File: src/rtl/axil_req_arbiter.sv
// Round-robin arbiter turning NUM_REQ simple request ports into single-outstanding AXI4-Lite transactions.
// Optional response watchdog with drain of late responses: define AXIL_ARB_TIMEOUT_EN.
`timescale 1ns/1ps
module axil_req_arbiter #(
  parameter int NUM_REQ        = 2,
  parameter int TIMEOUT_CYCLES = 16
) (
  input  logic                   aclk,
  input  logic                   aresetn,
  input  logic [NUM_REQ-1:0]     req_valid,
  input  logic [NUM_REQ-1:0]     req_write,
  input  logic [NUM_REQ*32-1:0]  req_addr,
  input  logic [NUM_REQ*32-1:0]  req_wdata,
  output logic [NUM_REQ-1:0]     req_grant,
  output logic [NUM_REQ-1:0]     req_done,
  output logic [31:0]            req_rdata,
  output logic [1:0]             req_resp,
  output logic                   timeout_err,
  output logic                   awvalid,
  input  logic                   awready,
  output logic [31:0]            awaddr,
  output logic                   wvalid,
  input  logic                   wready,
  output logic [31:0]            wdata,
  input  logic                   bvalid,
  input  logic [1:0]             bresp,
  output logic                   bready,
  output logic                   arvalid,
  input  logic                   arready,
  output logic [31:0]            araddr,
  input  logic                   rvalid,
  input  logic [31:0]            rdata,
  input  logic [1:0]             rresp,
  output logic                   rready
);
  localparam int IW = $clog2(NUM_REQ);

  if (NUM_REQ < 2 || NUM_REQ > 8 || TIMEOUT_CYCLES < 1) begin : g_bad_param
    $error("axil_req_arbiter: NUM_REQ must be 2..8 and TIMEOUT_CYCLES >= 1");
  end

  typedef enum logic [2:0] {
    S_IDLE, S_WADDR, S_WRESP, S_RADDR, S_RRESP, S_DONE
`ifdef AXIL_ARB_TIMEOUT_EN
    , S_DRAIN
`endif
  } state_t;

  state_t               state_q;
  logic [IW-1:0]        ptr_q;
  logic [NUM_REQ-1:0]   grant_q, done_q;
  logic [31:0]          addr_q, wdata_q, rdata_q;
  logic [1:0]           resp_q;
  logic                 awvalid_q, wvalid_q, bready_q, arvalid_q, rready_q;

`ifdef AXIL_ARB_TIMEOUT_EN
  localparam int CW = $clog2(TIMEOUT_CYCLES + 1);
  logic [CW-1:0]        cnt_q;
  logic                 wr_q, drain_q, tmo_q;
  logic                 tmo_hit;
  assign tmo_hit     = (cnt_q == CW'(TIMEOUT_CYCLES - 1));
  assign timeout_err = tmo_q;
`else
  assign timeout_err = 1'b0;
`endif

  // First asserted request at or after the pointer; scanning downward lets the smallest offset win.
  logic [IW-1:0] win_idx, cand, ptr_nxt;
  logic          win_found;
  always_comb begin
    win_found = 1'b0;
    win_idx   = '0;
    cand      = '0;
    for (int k = NUM_REQ - 1; k >= 0; k--) begin
      cand = IW'((int'(ptr_q) + k) % NUM_REQ);
      if (req_valid[cand]) begin
        win_found = 1'b1;
        win_idx   = cand;
      end
    end
  end
  assign ptr_nxt = (win_idx == IW'(NUM_REQ - 1)) ? '0 : win_idx + 1'b1;

  always_ff @(posedge aclk or negedge aresetn) begin
    if (!aresetn) begin
      state_q   <= S_IDLE;
      ptr_q     <= '0;
      grant_q   <= '0;
      done_q    <= '0;
      addr_q    <= '0;
      wdata_q   <= '0;
      rdata_q   <= '0;
      resp_q    <= '0;
      awvalid_q <= 1'b0;
      wvalid_q  <= 1'b0;
      bready_q  <= 1'b0;
      arvalid_q <= 1'b0;
      rready_q  <= 1'b0;
`ifdef AXIL_ARB_TIMEOUT_EN
      cnt_q     <= '0;
      wr_q      <= 1'b0;
      drain_q   <= 1'b0;
      tmo_q     <= 1'b0;
`endif
    end else begin
      done_q <= '0;
      case (state_q)
        S_IDLE: begin
`ifdef AXIL_ARB_TIMEOUT_EN
          cnt_q <= '0;
          wr_q  <= req_write[win_idx];
`endif
          if (win_found) begin
            ptr_q   <= ptr_nxt;
            grant_q <= NUM_REQ'(1) << win_idx;
            addr_q  <= req_addr[32*win_idx +: 32];
            wdata_q <= req_wdata[32*win_idx +: 32];
            if (req_write[win_idx]) begin
              awvalid_q <= 1'b1;
              wvalid_q  <= 1'b1;
              state_q   <= S_WADDR;
            end else begin
              arvalid_q <= 1'b1;
              state_q   <= S_RADDR;
            end
          end
        end
        S_WADDR: begin
          // AW and W retire independently; move on once neither is still pending.
          if (awready) awvalid_q <= 1'b0;
          if (wready)  wvalid_q  <= 1'b0;
          if ((!awvalid_q || awready) && (!wvalid_q || wready)) begin
            bready_q <= 1'b1;
            state_q  <= S_WRESP;
          end
        end
        S_WRESP: begin
          if (bvalid) begin
            bready_q <= 1'b0;
            resp_q   <= bresp;
            rdata_q  <= '0;
            done_q   <= grant_q;
            state_q  <= S_DONE;
          end
`ifdef AXIL_ARB_TIMEOUT_EN
          else if (tmo_hit) begin
            bready_q <= 1'b0;
            resp_q   <= 2'b11;
            rdata_q  <= '0;
            done_q   <= grant_q;
            tmo_q    <= 1'b1;
            drain_q  <= 1'b1;
            state_q  <= S_DONE;
          end else begin
            cnt_q <= cnt_q + 1'b1;
          end
`endif
        end
        S_RADDR: begin
          if (arready) begin
            arvalid_q <= 1'b0;
            rready_q  <= 1'b1;
            state_q   <= S_RRESP;
          end
        end
        S_RRESP: begin
          if (rvalid) begin
            rready_q <= 1'b0;
            rdata_q  <= rdata;
            resp_q   <= rresp;
            done_q   <= grant_q;
            state_q  <= S_DONE;
          end
`ifdef AXIL_ARB_TIMEOUT_EN
          else if (tmo_hit) begin
            rready_q <= 1'b0;
            resp_q   <= 2'b11;
            rdata_q  <= '0;
            done_q   <= grant_q;
            tmo_q    <= 1'b1;
            drain_q  <= 1'b1;
            state_q  <= S_DONE;
          end else begin
            cnt_q <= cnt_q + 1'b1;
          end
`endif
        end
        S_DONE: begin
          grant_q <= '0;
          rdata_q <= '0;
          resp_q  <= '0;
          state_q <= S_IDLE;
`ifdef AXIL_ARB_TIMEOUT_EN
          // A timed-out transaction still owes the slave one response; swallow it before re-arbitrating.
          if (drain_q) begin
            bready_q <= wr_q;
            rready_q <= !wr_q;
            state_q  <= S_DRAIN;
          end
`endif
        end
`ifdef AXIL_ARB_TIMEOUT_EN
        S_DRAIN: begin
          if (wr_q ? bvalid : rvalid) begin
            bready_q <= 1'b0;
            rready_q <= 1'b0;
            drain_q  <= 1'b0;
            state_q  <= S_IDLE;
          end
        end
`endif
        default: state_q <= S_IDLE;
      endcase
    end
  end

  assign req_grant = grant_q;
  assign req_done  = done_q;
  assign req_rdata = rdata_q;
  assign req_resp  = resp_q;
  assign awvalid   = awvalid_q;
  assign awaddr    = addr_q;
  assign wvalid    = wvalid_q;
  assign wdata     = wdata_q;
  assign bready    = bready_q;
  assign arvalid   = arvalid_q;
  assign araddr    = addr_q;
  assign rready    = rready_q;
endmodule

File: config.mk
export PLATFORM = asap7
export DESIGN_NAME = axil_req_arbiter
export DESIGN_NICKNAME = d
export VERILOG_FILES = /design/src/rtl/axil_req_arbiter.sv
export SDC_FILE = /design/constraint.sdc
export NUM_CORES = 1
export LEC_CHECK = 0
export BUFFER_PORTS_ARGS = -buffer_cell BUFx2_ASAP7_75t_R
export CORE_MARGIN = 2.5
export CORE_UTILIZATION = 49
export CORNER = BC
export CTS_CLUSTER_DIAMETER = 25
export DETAILED_ROUTE_END_ITERATION = 6
export PLACE_DENSITY_LB_ADDON = 0.2
export SLEW_MARGIN = 40
export SYNTH_ARGS = -nofsm -noshare
export SYNTH_HDL_FRONTEND = slang
export SYNTH_SLANG_ARGS = --single-unit
File: constraint.sdc
# times in ps, capacitances in fF
create_clock -name aclk -period 222 [get_ports aclk]
set_input_delay 22.2 -clock aclk [delete_from_list [all_inputs] [get_ports aclk]]
set_output_delay 22.2 -clock aclk [all_outputs]
set_load 2 [all_outputs]
==> results of run 1 <==
## stage by stage
stage	area (um2)	util	hold WS, ps
after CTS	130	0.760	0.743
final	131	0.767	3.35
after global routing	131	0.767	2.05
after floorplan	90.8	-	5.30
after detailed placement	113	0.661	37.7
after global placement	113	0.661	37.5
## layer usage
layer / part of all wire / track usage / wire [um]
M7: 0 / 0 / 0
M6: 0 / 0 / 0
M5: 0.087 / 0.0556 / 248
M4: 0.16 / 0.0685 / 467
M3: 0.46 / 0.196 / 1320
M2: 0.29 / 0.178 / 825
## worst max-delay path: stages (launching register included)
cell and delay (ps):
DFFASRHQNx1 64, AND3x2 25, OA21x2 16, BUFx6f 17, OA211x2 42, BUFx2 15
AOI21x1 9
## synthesized netlist by cell type
cell,n,area share
OR3x1,4,0.0041
NOR2x1,5,0.0051
AO22x1,32,0.049
OR4x2,1,0.0014
OAI22x1,2,0.0034
TIELOx1,1,0.00051
AO32x1,1,0.0014
AND2x2,2,0.0020
OR4x1,3,0.0036
NOR2x2,1,0.0017
AND3x1,6,0.0061
INVx1,178,0.091
OAI21x1,1,0.0014
INVx2,1,0.00068
AOI21x1,67,0.091
AOI22x1,2,0.0034
BUFx2,62,0.053
AND4x1,4,0.0047
BUFx6f,1,0.0017
AO21x1,4,0.0041
AOI221x1,1,0.0024
DFFASRHQNx1,111,0.49
OA21x2,10,0.012
BUFx3,7,0.0071
OA211x2,65,0.088
NAND2x1,70,0.071
TIEHIx1,1,0.00051
AND3x2,1,0.0012
## worst max path at each step
stage | startpoint | end | cells after the start
after global placement | state_q[1] | req_rdata[18] | 4
final | state_q[2] | wdata[29] | 6
after global routing | state_q[2] | araddr[0] | 6
after detailed placement | state_q[1] | req_rdata[8] | 4
after CTS | state_q[1] | wdata[9] | 6
after floorplan | state_q[0] | araddr[0] | 5
## final cells by class
class	instances	area [um2]
flip-flops and latches	111	42.1
repair buffers	541	40.3
fillers	826	39.9
multi-input cells	282	30.7
inverters	179	7.84
tie cells	112	4.90
well taps	96	2.80
clock buffers	11	1.27
clock inverters	5	0.991
## what timing repair did
action / CTS / global route
hold buffers: 201 / 1
setup endpoints to repair: 0 / 23
hold endpoints to repair: 193 / 14
setup buffers: 0 / 11
## sequential cells by signal, summed over array words and instances (netlist names)
| signal | cells |
|---|---|
| req_grant | 2 |
| req_resp | 2 |
| arvalid | 1 |
| req_rdata | 32 |
| wdata | 32 |
| araddr | 32 |
| rready | 1 |
| ptr_q | 1 |
| req_done | 2 |
| wvalid | 1 |
| bready | 1 |
| awvalid | 1 |
| state_q | 3 |
## power by group
group | leakage, nW | internal [mW] | switching, mW
clock network | 1.45 | 0.161 | 0.275
logic | 51.9 | 1.13 | 1.24
registers | 13.0 | 1.29 | 0.255
## cell families (layout without fill, tap and decap cells)
kind of cell,Yosys count,in the layout
DFF,111,111
buffers and inverters,249,736
and+or+nand+nor,97,97
AOI/OAI and AO/OA,185,185
other,2,112
==> out/metrics.yaml, run 1 <==
global_routing:
  grtUsageTotal: 0.101
  grt_pass1_vias: 7684
  grt_pass1_wl_um: 4290
  grt.overflow.total: 0
  grt_max_degree: 78
cts:
  clk_pin_slew_ps: 30
  htreeDepth: 3
  root_buffer: "BUFx4"
  post_cts_resized: 0
  clockBufferDepth: 2
  cts_made_buffers: 9
  cts_num_sinks: 111
  clk_latency_ps: 54
  cts_tree: "built"
cells_and_area:
  layout_commonest_cell: "BUFx2"
  mostFrequentLayoutCells: "516 x BUFx2, 178 x INVx1, 111 x DFFASRHQNx1, 111 x TIEHIx1, 69 x NAND2x1"
  area_growth_pct: 52.3
  nets: 1411
  antenna_cells: 0
  layout.cells.non_filler: 1337
  drive_gt1_frac: 0.516
logic_synthesis:
  synth_fa_ha_area_frac: 0
  synth.avg_cell_area_um2: 0.133
  synth_xor_area_frac: 0
  synth_compound_area_frac: 0.256
  synth_area_um2: 86.0
  synth_comb_area_leader: "compound AO/OA/AOI/OAI gates"
  syn_inst: 644
  ys_types: 28
  yosysWarnings: 1
  ys_seq_area_frac: 0.489
  synth_simple_gate_area_share: 0.101
  ys_ff_latch: 111
sta:
  fin_worst_skew_ps: 6.87
  fmax_mhz: 4550
  min_period_ps: 220
  tightestPinTransition_ps: 132
  grt_setup_unrepaired: "no"
  slew_violations: 0
  tns_ps: 0
  hold_viol: 0
  slew_headroom: 0.588
  setup_viol: 0
  fin_ws_ps: 2.41
  post-route-period-util: 0.989
power_and_ir_drop:
  p_per_area_nw_per_um2: 33300
  total_power_mw: 4.35
  peakVddDrop_uv: 10600
  p_leak_nw: 66.4
drt:
  postRouteAntennaNets: 0
  drc: 0
  drt_pass1_iterations: 4
  routed_wl_um: 2860
  drt-initial-drc-count: 199
  viasPerCell: 6.09
  routedWlPerCell_um: 2.14
  vias: 8144
hold_path:
  min_to: "req_rdata[26]"
  holdPathStages: 4
  hp-class: "primary input to flip-flop"
  worstHoldStart: "rdata[26]"
setup_path:
  required_ps: 259
  arrival_ps: 256
  worst-r2r-cell-count: 6
  cp_max_fo: 39
  critical_path_class: "flip-flop to flip-flop"
  reg2reg_to: "wdata[29]"
  startpoint_type: "flip-flop"
  r2r-start: "state_q[2]"
  r2r_slack_ps: 2
  end_kind: "flip-flop"
die:
  dieArea_um2: 333
  core-area_um2: 171
  initial_core_util: 0.503
  fp.dieW_um: 18.2
  boundaryPins: 315
  rows: 48
  fp.dieH_um: 18.2
place:
  dpl_worst_slack_ps: 20.9
  hpwl_um: 2150
  portBuffers: 313
  place_inst: 1108
  place_congestion: 0.558
flow_run:
  drv_cap: 0
run_status:
  status: "finished clean"
No activity file was read; power rests on OpenSTA's default activity.
==> inputs of run 2 (changes only) <==
--- a/config.mk
+++ b/config.mk
@@ -11,6 +11,7 @@
 export CORNER = BC
 export CTS_CLUSTER_DIAMETER = 25
 export DETAILED_ROUTE_END_ITERATION = 6
+export GPL_TIMING_DRIVEN = 0
 export PLACE_DENSITY_LB_ADDON = 0.2
 export SLEW_MARGIN = 40
 export SYNTH_ARGS = -nofsm -noshare
==> constraint.sdc (replaced) <==
# times in ps, capacitances in fF
create_clock -name aclk -period 222 [get_ports aclk]
set_input_delay 44.4 -clock aclk [delete_from_list [all_inputs] [get_ports aclk]]
set_output_delay 44.4 -clock aclk [all_outputs]
set_load 2 [all_outputs]
==> out/metrics.yaml, run 2 (synthesis gave the netlist of run 1 again) <==
cells_and_area:
  seq_area_um2: 42.1  # unchanged
  drive_gt1_frac: 0.452  # -0.0634
  area_growth_pct: 40.6
  postLayoutCellArea_um2: 121  # -7.6%
  antenna_cells: 0  # unchanged
  mostFrequentLayoutCells: "390 x BUFx2, 178 x INVx1, 111 x DFFASRHQNx1, 111 x TIEHIx1, 70 x NAND2x1"
  fillers: 994  # +20%
  layout_commonest_cell: "BUFx2"
  multi_input_area_um2: 30.7  # -0.24%
  nets: 1271  # -9.9%
drt:
  routed-wl-m3_um: 1070  # -19%
  drc: 0  # unchanged
  routedWlPerCell_um: 2.22  # +3.5%
  drt_pass1_iterations: 4  # unchanged
  viasPerCell: 6.11  # +0.35%
  wl_m2_um: 856  # +3.8%
  postRouteAntennaNets: 0  # unchanged
  drt-initial-drc-count: 190  # -4.5%
  routed_wl_um: 2650  # -7.3%
  vias: 7317  # -10%
  wl_m4_um: 417  # -11%
sta:
  grt_setup_unrepaired: "no"
  slew_headroom: 0.767  # +0.179
  post-route-period-util: 0.921  # -0.0682
  setup_viol: 0  # unchanged
  holdWs_ps: 3.14  # -0.209 ps
  hold_viol: 0  # unchanged
  slew_violations: 0  # unchanged
  min_period_ps: 204  # -15.1 ps
  fin_worst_skew_ps: 4.86  # -2.01 ps
  tns_ps: 0  # unchanged
  fmax_mhz: 4890  # +7.4%
  tightestPinTransition_ps: 74.6  # -57.2 ps
global_routing:
  grt_pass1_vias: 6852  # -11%
  use_m4: 0.0674  # -0.00115
  use_m3: 0.155  # -0.0408
  grt_use_m2: 0.175  # -0.00243
  grt.overflow.total: 0  # unchanged
  grt_pass1_wl_um: 3890  # -9.1%
  grt_max_degree: 48  # -38%
  grtUsageTotal: 0.0932  # -0.00766
  grt-busiest-layer: "M2"
place:
  hpwl_um: 2270  # +5.8%
  place_congestion: 0.555  # -0.54%
  place_area_um2: 117  # +3.7%
  portBuffers: 313  # unchanged
power_and_ir_drop:
  p_sw_frac: 0.408  # +0.000615
  p_int_mw: 2.54  # -1.7%
  p_comb_frac: 0.541  # -0.005
  p_switching_mw: 1.75  # -1.5%
  p_per_area_nw_per_um2: 35400  # +6.5%
  peakVddDrop_uv: 10000  # -5.5%
  p_leak_nw: 59.4  # -10%
  p_seq_frac: 0.356  # +0.002
  p_clk_frac: 0.102  # +0.002
cts:
  root_buffer: "BUFx4"
  clk_pin_slew_ps: 27  # -3 ps
  cts_num_sinks: 111  # unchanged
  clockBufferDepth: 2  # unchanged
  hold_buffers: 1  # -99.5%
  post_cts_resized: 0  # unchanged
  cts_tree: "built"
  clk_latency_ps: 52  # about the same
  cts_setup_buffers: 0  # unchanged
  htreeDepth: 3  # unchanged
  cts_made_buffers: 9  # unchanged
die:
  core-area_um2: 171  # unchanged
  initial_core_util: 0.503  # unchanged
  rows: 48  # unchanged
  fp.dieH_um: 18.2  # unchanged
  boundaryPins: 315  # unchanged
  dieArea_um2: 333  # unchanged
  fp.dieW_um: 18.2  # unchanged
setup_path:
  end_kind: "flip-flop"
  cp_max_fo: 10  # -74%
  reg2reg_to: "araddr[11]"
  startpoint_type: "flip-flop"
  critical_path_class: "flip-flop to flip-flop"
  required_ps: 260  # about the same
  timing.critical_path.to: "araddr[11]"
  worst-r2r-cell-count: 5  # -1
  arrival_ps: 242  # -14 ps
  cp-startpoint: "state_q[0]"
  r2r-start: "state_q[0]"
  r2r_slack_ps: 18  # +15 ps
hold_path:
  hp-class: "primary input to flip-flop"
  holdPathStages: 2  # -2
flow_run:
  drv_cap: 0  # unchanged
run_status:
  status: "finished clean"
run 2: cell types whose count changed in the layout (fill, tap and decap cells not counted), moves of 2 or more:
cell / previous run / this run
BUFx2: 516 / 390
BUFx16f: 0 / 2
BUFx6f: 8 / 1
BUFx3: 17 / 7
CKINVDCx5p33: 0 / 3
BUFx8: 2 / 0
run 2: metrics by stage:
step | util | instances | total power, mW | setup WS [ps]
5_1_grt | 0.708 | 1197 | 4.46 | 10.5
3_3_place_gp | 0.682 | 1163 | 3.87 | 18.2
2_1_floorplan | - | 754 | 3.06 | 43.3
4_1_cts | 0.702 | 1182 | 4.32 | 18.0
3_5_place_dp | 0.686 | 1165 | 3.89 | 17.0
6_report | 0.708 | 1197 | 4.28 | 17.5
run 2: power by group through the flow:
stage / registers, mW / clock network (mW) / logic (mW)
floorplan: 1.53 / 0 / 1.53
global placement: 1.55 / 0 / 2.32
finish: 1.53 / 0.438 / 2.32
CTS: 1.53 / 0.443 / 2.34
detailed placement: 1.55 / 0 / 2.34
global route: 1.55 / 0.463 / 2.44
run 2: worst max-delay path: stages (launching register included):
cell and delay [ps]:
DFFASRHQNx1 55, INVx1 22, OR4x1 38, BUFx3 26
BUFx2 32, AOI21x1 13
run 2: per-layer routing:
layer  vias up  share of wire
M5           3           0.12
M1        2793              -
M3         585           0.40
M7           -              0
M6           0        0.00075
M4         197           0.16
M2        3739           0.32
run 2: area by class of cell:
type | count | area share
buffer | 70 | 0.0437
tap | 96 | 0.0232
tie | 112 | 0.0405
inverter | 179 | 0.0649
sequential | 111 | 0.348
clock inverter | 6 | 0.0125
clock buffer | 10 | 0.00953
multi-input combinational | 282 | 0.254
timing repair buffer | 331 | 0.204
run 2: how the worst min path moves through the flow:
stage	from	end	slack, ps
2_1_floorplan	aresetn	araddr[0]	27
3_3_place_gp	bready	bready	39
3_5_place_dp	bready	bready	39
4_1_cts	rdata[20]	req_rdata[20]	0.8
5_1_grt	rdata[21]	req_rdata[21]	-0.09
6_report	rdata[30]	req_rdata[30]	3
==> inputs of run 3 (changes only) <==
--- a/config.mk
+++ b/config.mk
@@ -6,8 +6,10 @@
 export NUM_CORES = 1
 export LEC_CHECK = 0
 export BUFFER_PORTS_ARGS = -buffer_cell BUFx2_ASAP7_75t_R
+export CELL_PAD_IN_SITES_DETAIL_PLACEMENT = 1
+export CELL_PAD_IN_SITES_GLOBAL_PLACEMENT = 2
 export CORE_MARGIN = 2.5
-export CORE_UTILIZATION = 49
+export CORE_UTILIZATION = 29
 export CORNER = BC
 export CTS_CLUSTER_DIAMETER = 25
 export DETAILED_ROUTE_END_ITERATION = 6
==> out/metrics.yaml, run 3 (synthesis gave the netlist of run 1 again) <==
cells_and_area:
  nets: 1287  # +1.3%
  drive_gt1_frac: 0.460  # +0.00785
  area_growth_pct: 43.0
  layout_commonest_cell: "BUFx2"
  fin_util: 0.421  # -0.287
  fillers: 2031  # +100%
  multi_input_area_um2: 30.7  # unchanged
  antenna_cells: 0  # unchanged
  seq_area_um2: 42.1  # unchanged
  mostFrequentLayoutCells: "406 x BUFx2, 178 x INVx1, 111 x DFFASRHQNx1, 111 x TIEHIx1, 70 x NAND2x1"
place:
  hpwl_um: 2600  # +14%
  place_congestion: 0.539  # -3.0%
  portBuffers: 313  # unchanged
cts:
  cts_tree: "built"
  htreeDepth: 3  # unchanged
  clk_latency_ps: 53  # about the same
  post_cts_resized: 0  # unchanged
  clk_pin_slew_ps: 26  # about the same
  clockBufferDepth: 2  # unchanged
  root_buffer: "BUFx4"
  cts_setup_buffers: 0  # unchanged
  hold_buffers: 30  # +29
  cts_made_buffers: 9  # unchanged
  cts_num_sinks: 111  # unchanged
die:
  boundaryPins: 315  # unchanged
  fp.dieW_um: 22.2  # +22%
  fp.dieH_um: 22.2  # +22%
  core-area_um2: 292  # +71%
  initial_core_util: 0.294  # -0.209
  dieArea_um2: 494  # +48%
  rows: 63  # +31%
drt:
  routed_wl_um: 3130  # +18%
  postRouteAntennaNets: 0  # unchanged
  drt_pass1_iterations: 4  # unchanged
  vias: 7537  # +3.0%
  routedWlPerCell_um: 2.52  # +14%
  drc: 0  # unchanged
  drt-initial-drc-count: 92  # -52%
  viasPerCell: 6.06  # -0.81%
sta:
  tightestPinTransition_ps: 77.2  # +2.58 ps
  grt_setup_unrepaired: "no"
  setup_viol: 0  # unchanged
  slew_headroom: 0.759  # -0.00807
  min_period_ps: 207  # +2.82 ps
  fin_worst_skew_ps: 4.36  # -0.503 ps
  slew_violations: 0  # unchanged
  fmax_mhz: 4820  # -1.4%
  tns_ps: 0  # unchanged
  hold_viol: 0  # unchanged
  post-route-period-util: 0.934  # +0.0127
hold_path:
  hp-class: "primary input to flip-flop"
setup_path:
  slowest_stage: "DFFASRHQNx1"
  cp_cell_sequence: "INVx1, OR4x1, BUFx3, BUFx2, AOI21x1"
  arrival_ps: 247  # +5 ps
  required_ps: 262  # +2 ps
  cp_num_buf_inv: 3  # unchanged
  critical_path_class: "flip-flop to flip-flop"
  slowest_delay_ps: 54  # about the same
  end_kind: "flip-flop"
  cp_max_fo: 10  # unchanged
  critical-path-top-delay-family: "buffers and inverters"
  startpoint_type: "flip-flop"
  r2r_slack_ps: 15  # -3 ps
global_routing:
  grt_max_degree: 44  # -8.3%
  grt_pass1_vias: 7152  # +4.4%
  grt_pass1_wl_um: 4460  # +14%
  grtUsageTotal: 0.0751  # -0.0181
  grt.overflow.total: 0  # unchanged
power_and_ir_drop:
  p_leak_nw: 60.1  # +1.2%
  peakVddDrop_uv: 9090  # -9.6%
  p_per_area_nw_per_um2: 35100  # -0.87%
flow_run:
  drv_cap: 0  # unchanged
run_status:
  status: "finished clean"
run 3: power by group:
group | leakage [nW] | switching (mW) | internal (mW) | total [mW]
registers | 13.0 | 0.237 | 1.29 | 1.53
clock network | 1.47 | 0.293 | 0.156 | 0.449
logic | 45.7 | 1.24 | 1.10 | 2.34
total | 60.1 | 1.77 | 2.54 | 4.32
run 3: worst reg2reg max path: cells and delay by family (launching register included):
kind / cells / stage delay, ps
AOI/OAI and AO/OA: 1 / 18
buffers and inverters: 3 / 83
DFF: 1 / 54
and+or+nand+nor: 1 / 39
run 3: path summary, 6_finish.rpt:
kind | to | cells after the start | start
max in group asynchronous | araddr[27] | 3 | aresetn
worst max-delay path | araddr[12] | 5 | state_q[0]
worst min register to register | req_done[1] | 1 | req_grant[1]
worst min-delay path | req_rdata[24] | 2 | rdata[24]
worst max register to register | araddr[12] | 5 | state_q[0]
min in group asynchronous | req_rdata[13] | 2 | aresetn
run 3: metrics by stage:
step           instance area, um2  setup WS (ps)  hold WS, ps  cells  power (mW)
6_report                      123           14.7         4.32   1243        4.32
5_1_grt                       123           3.24        0.119   1243        4.53
4_1_cts                       123           12.2       0.0619   1241        4.39
3_5_place_dp                  118           11.7         39.3   1195        3.93
3_3_place_gp                  117           11.8         38.9   1193        3.92
2_1_floorplan                90.8           43.3         27.5    754        3.06
run 3: final cells by class:
class | count | area share
flip-flops and latches | 111 | 0.342
multi-input cells | 282 | 0.250
repair buffers | 347 | 0.210
inverters | 179 | 0.0638
plain buffers | 70 | 0.0429
tie cells | 112 | 0.0398
well taps | 126 | 0.0299
clock inverters | 6 | 0.0123
clock buffers | 10 | 0.00937
run 3: per-layer routing:
metal	GRT usage	wire (um)	vias to the layer above	share of wire
M1	-	-	2825	-
M2	0.147	1100	4019	0.35
M3	0.128	1230	503	0.39
M4	0.0536	467	190	0.15
M5	0.0471	332	0	0.11
M6	0	0	0	0
M7	0	0	-	0
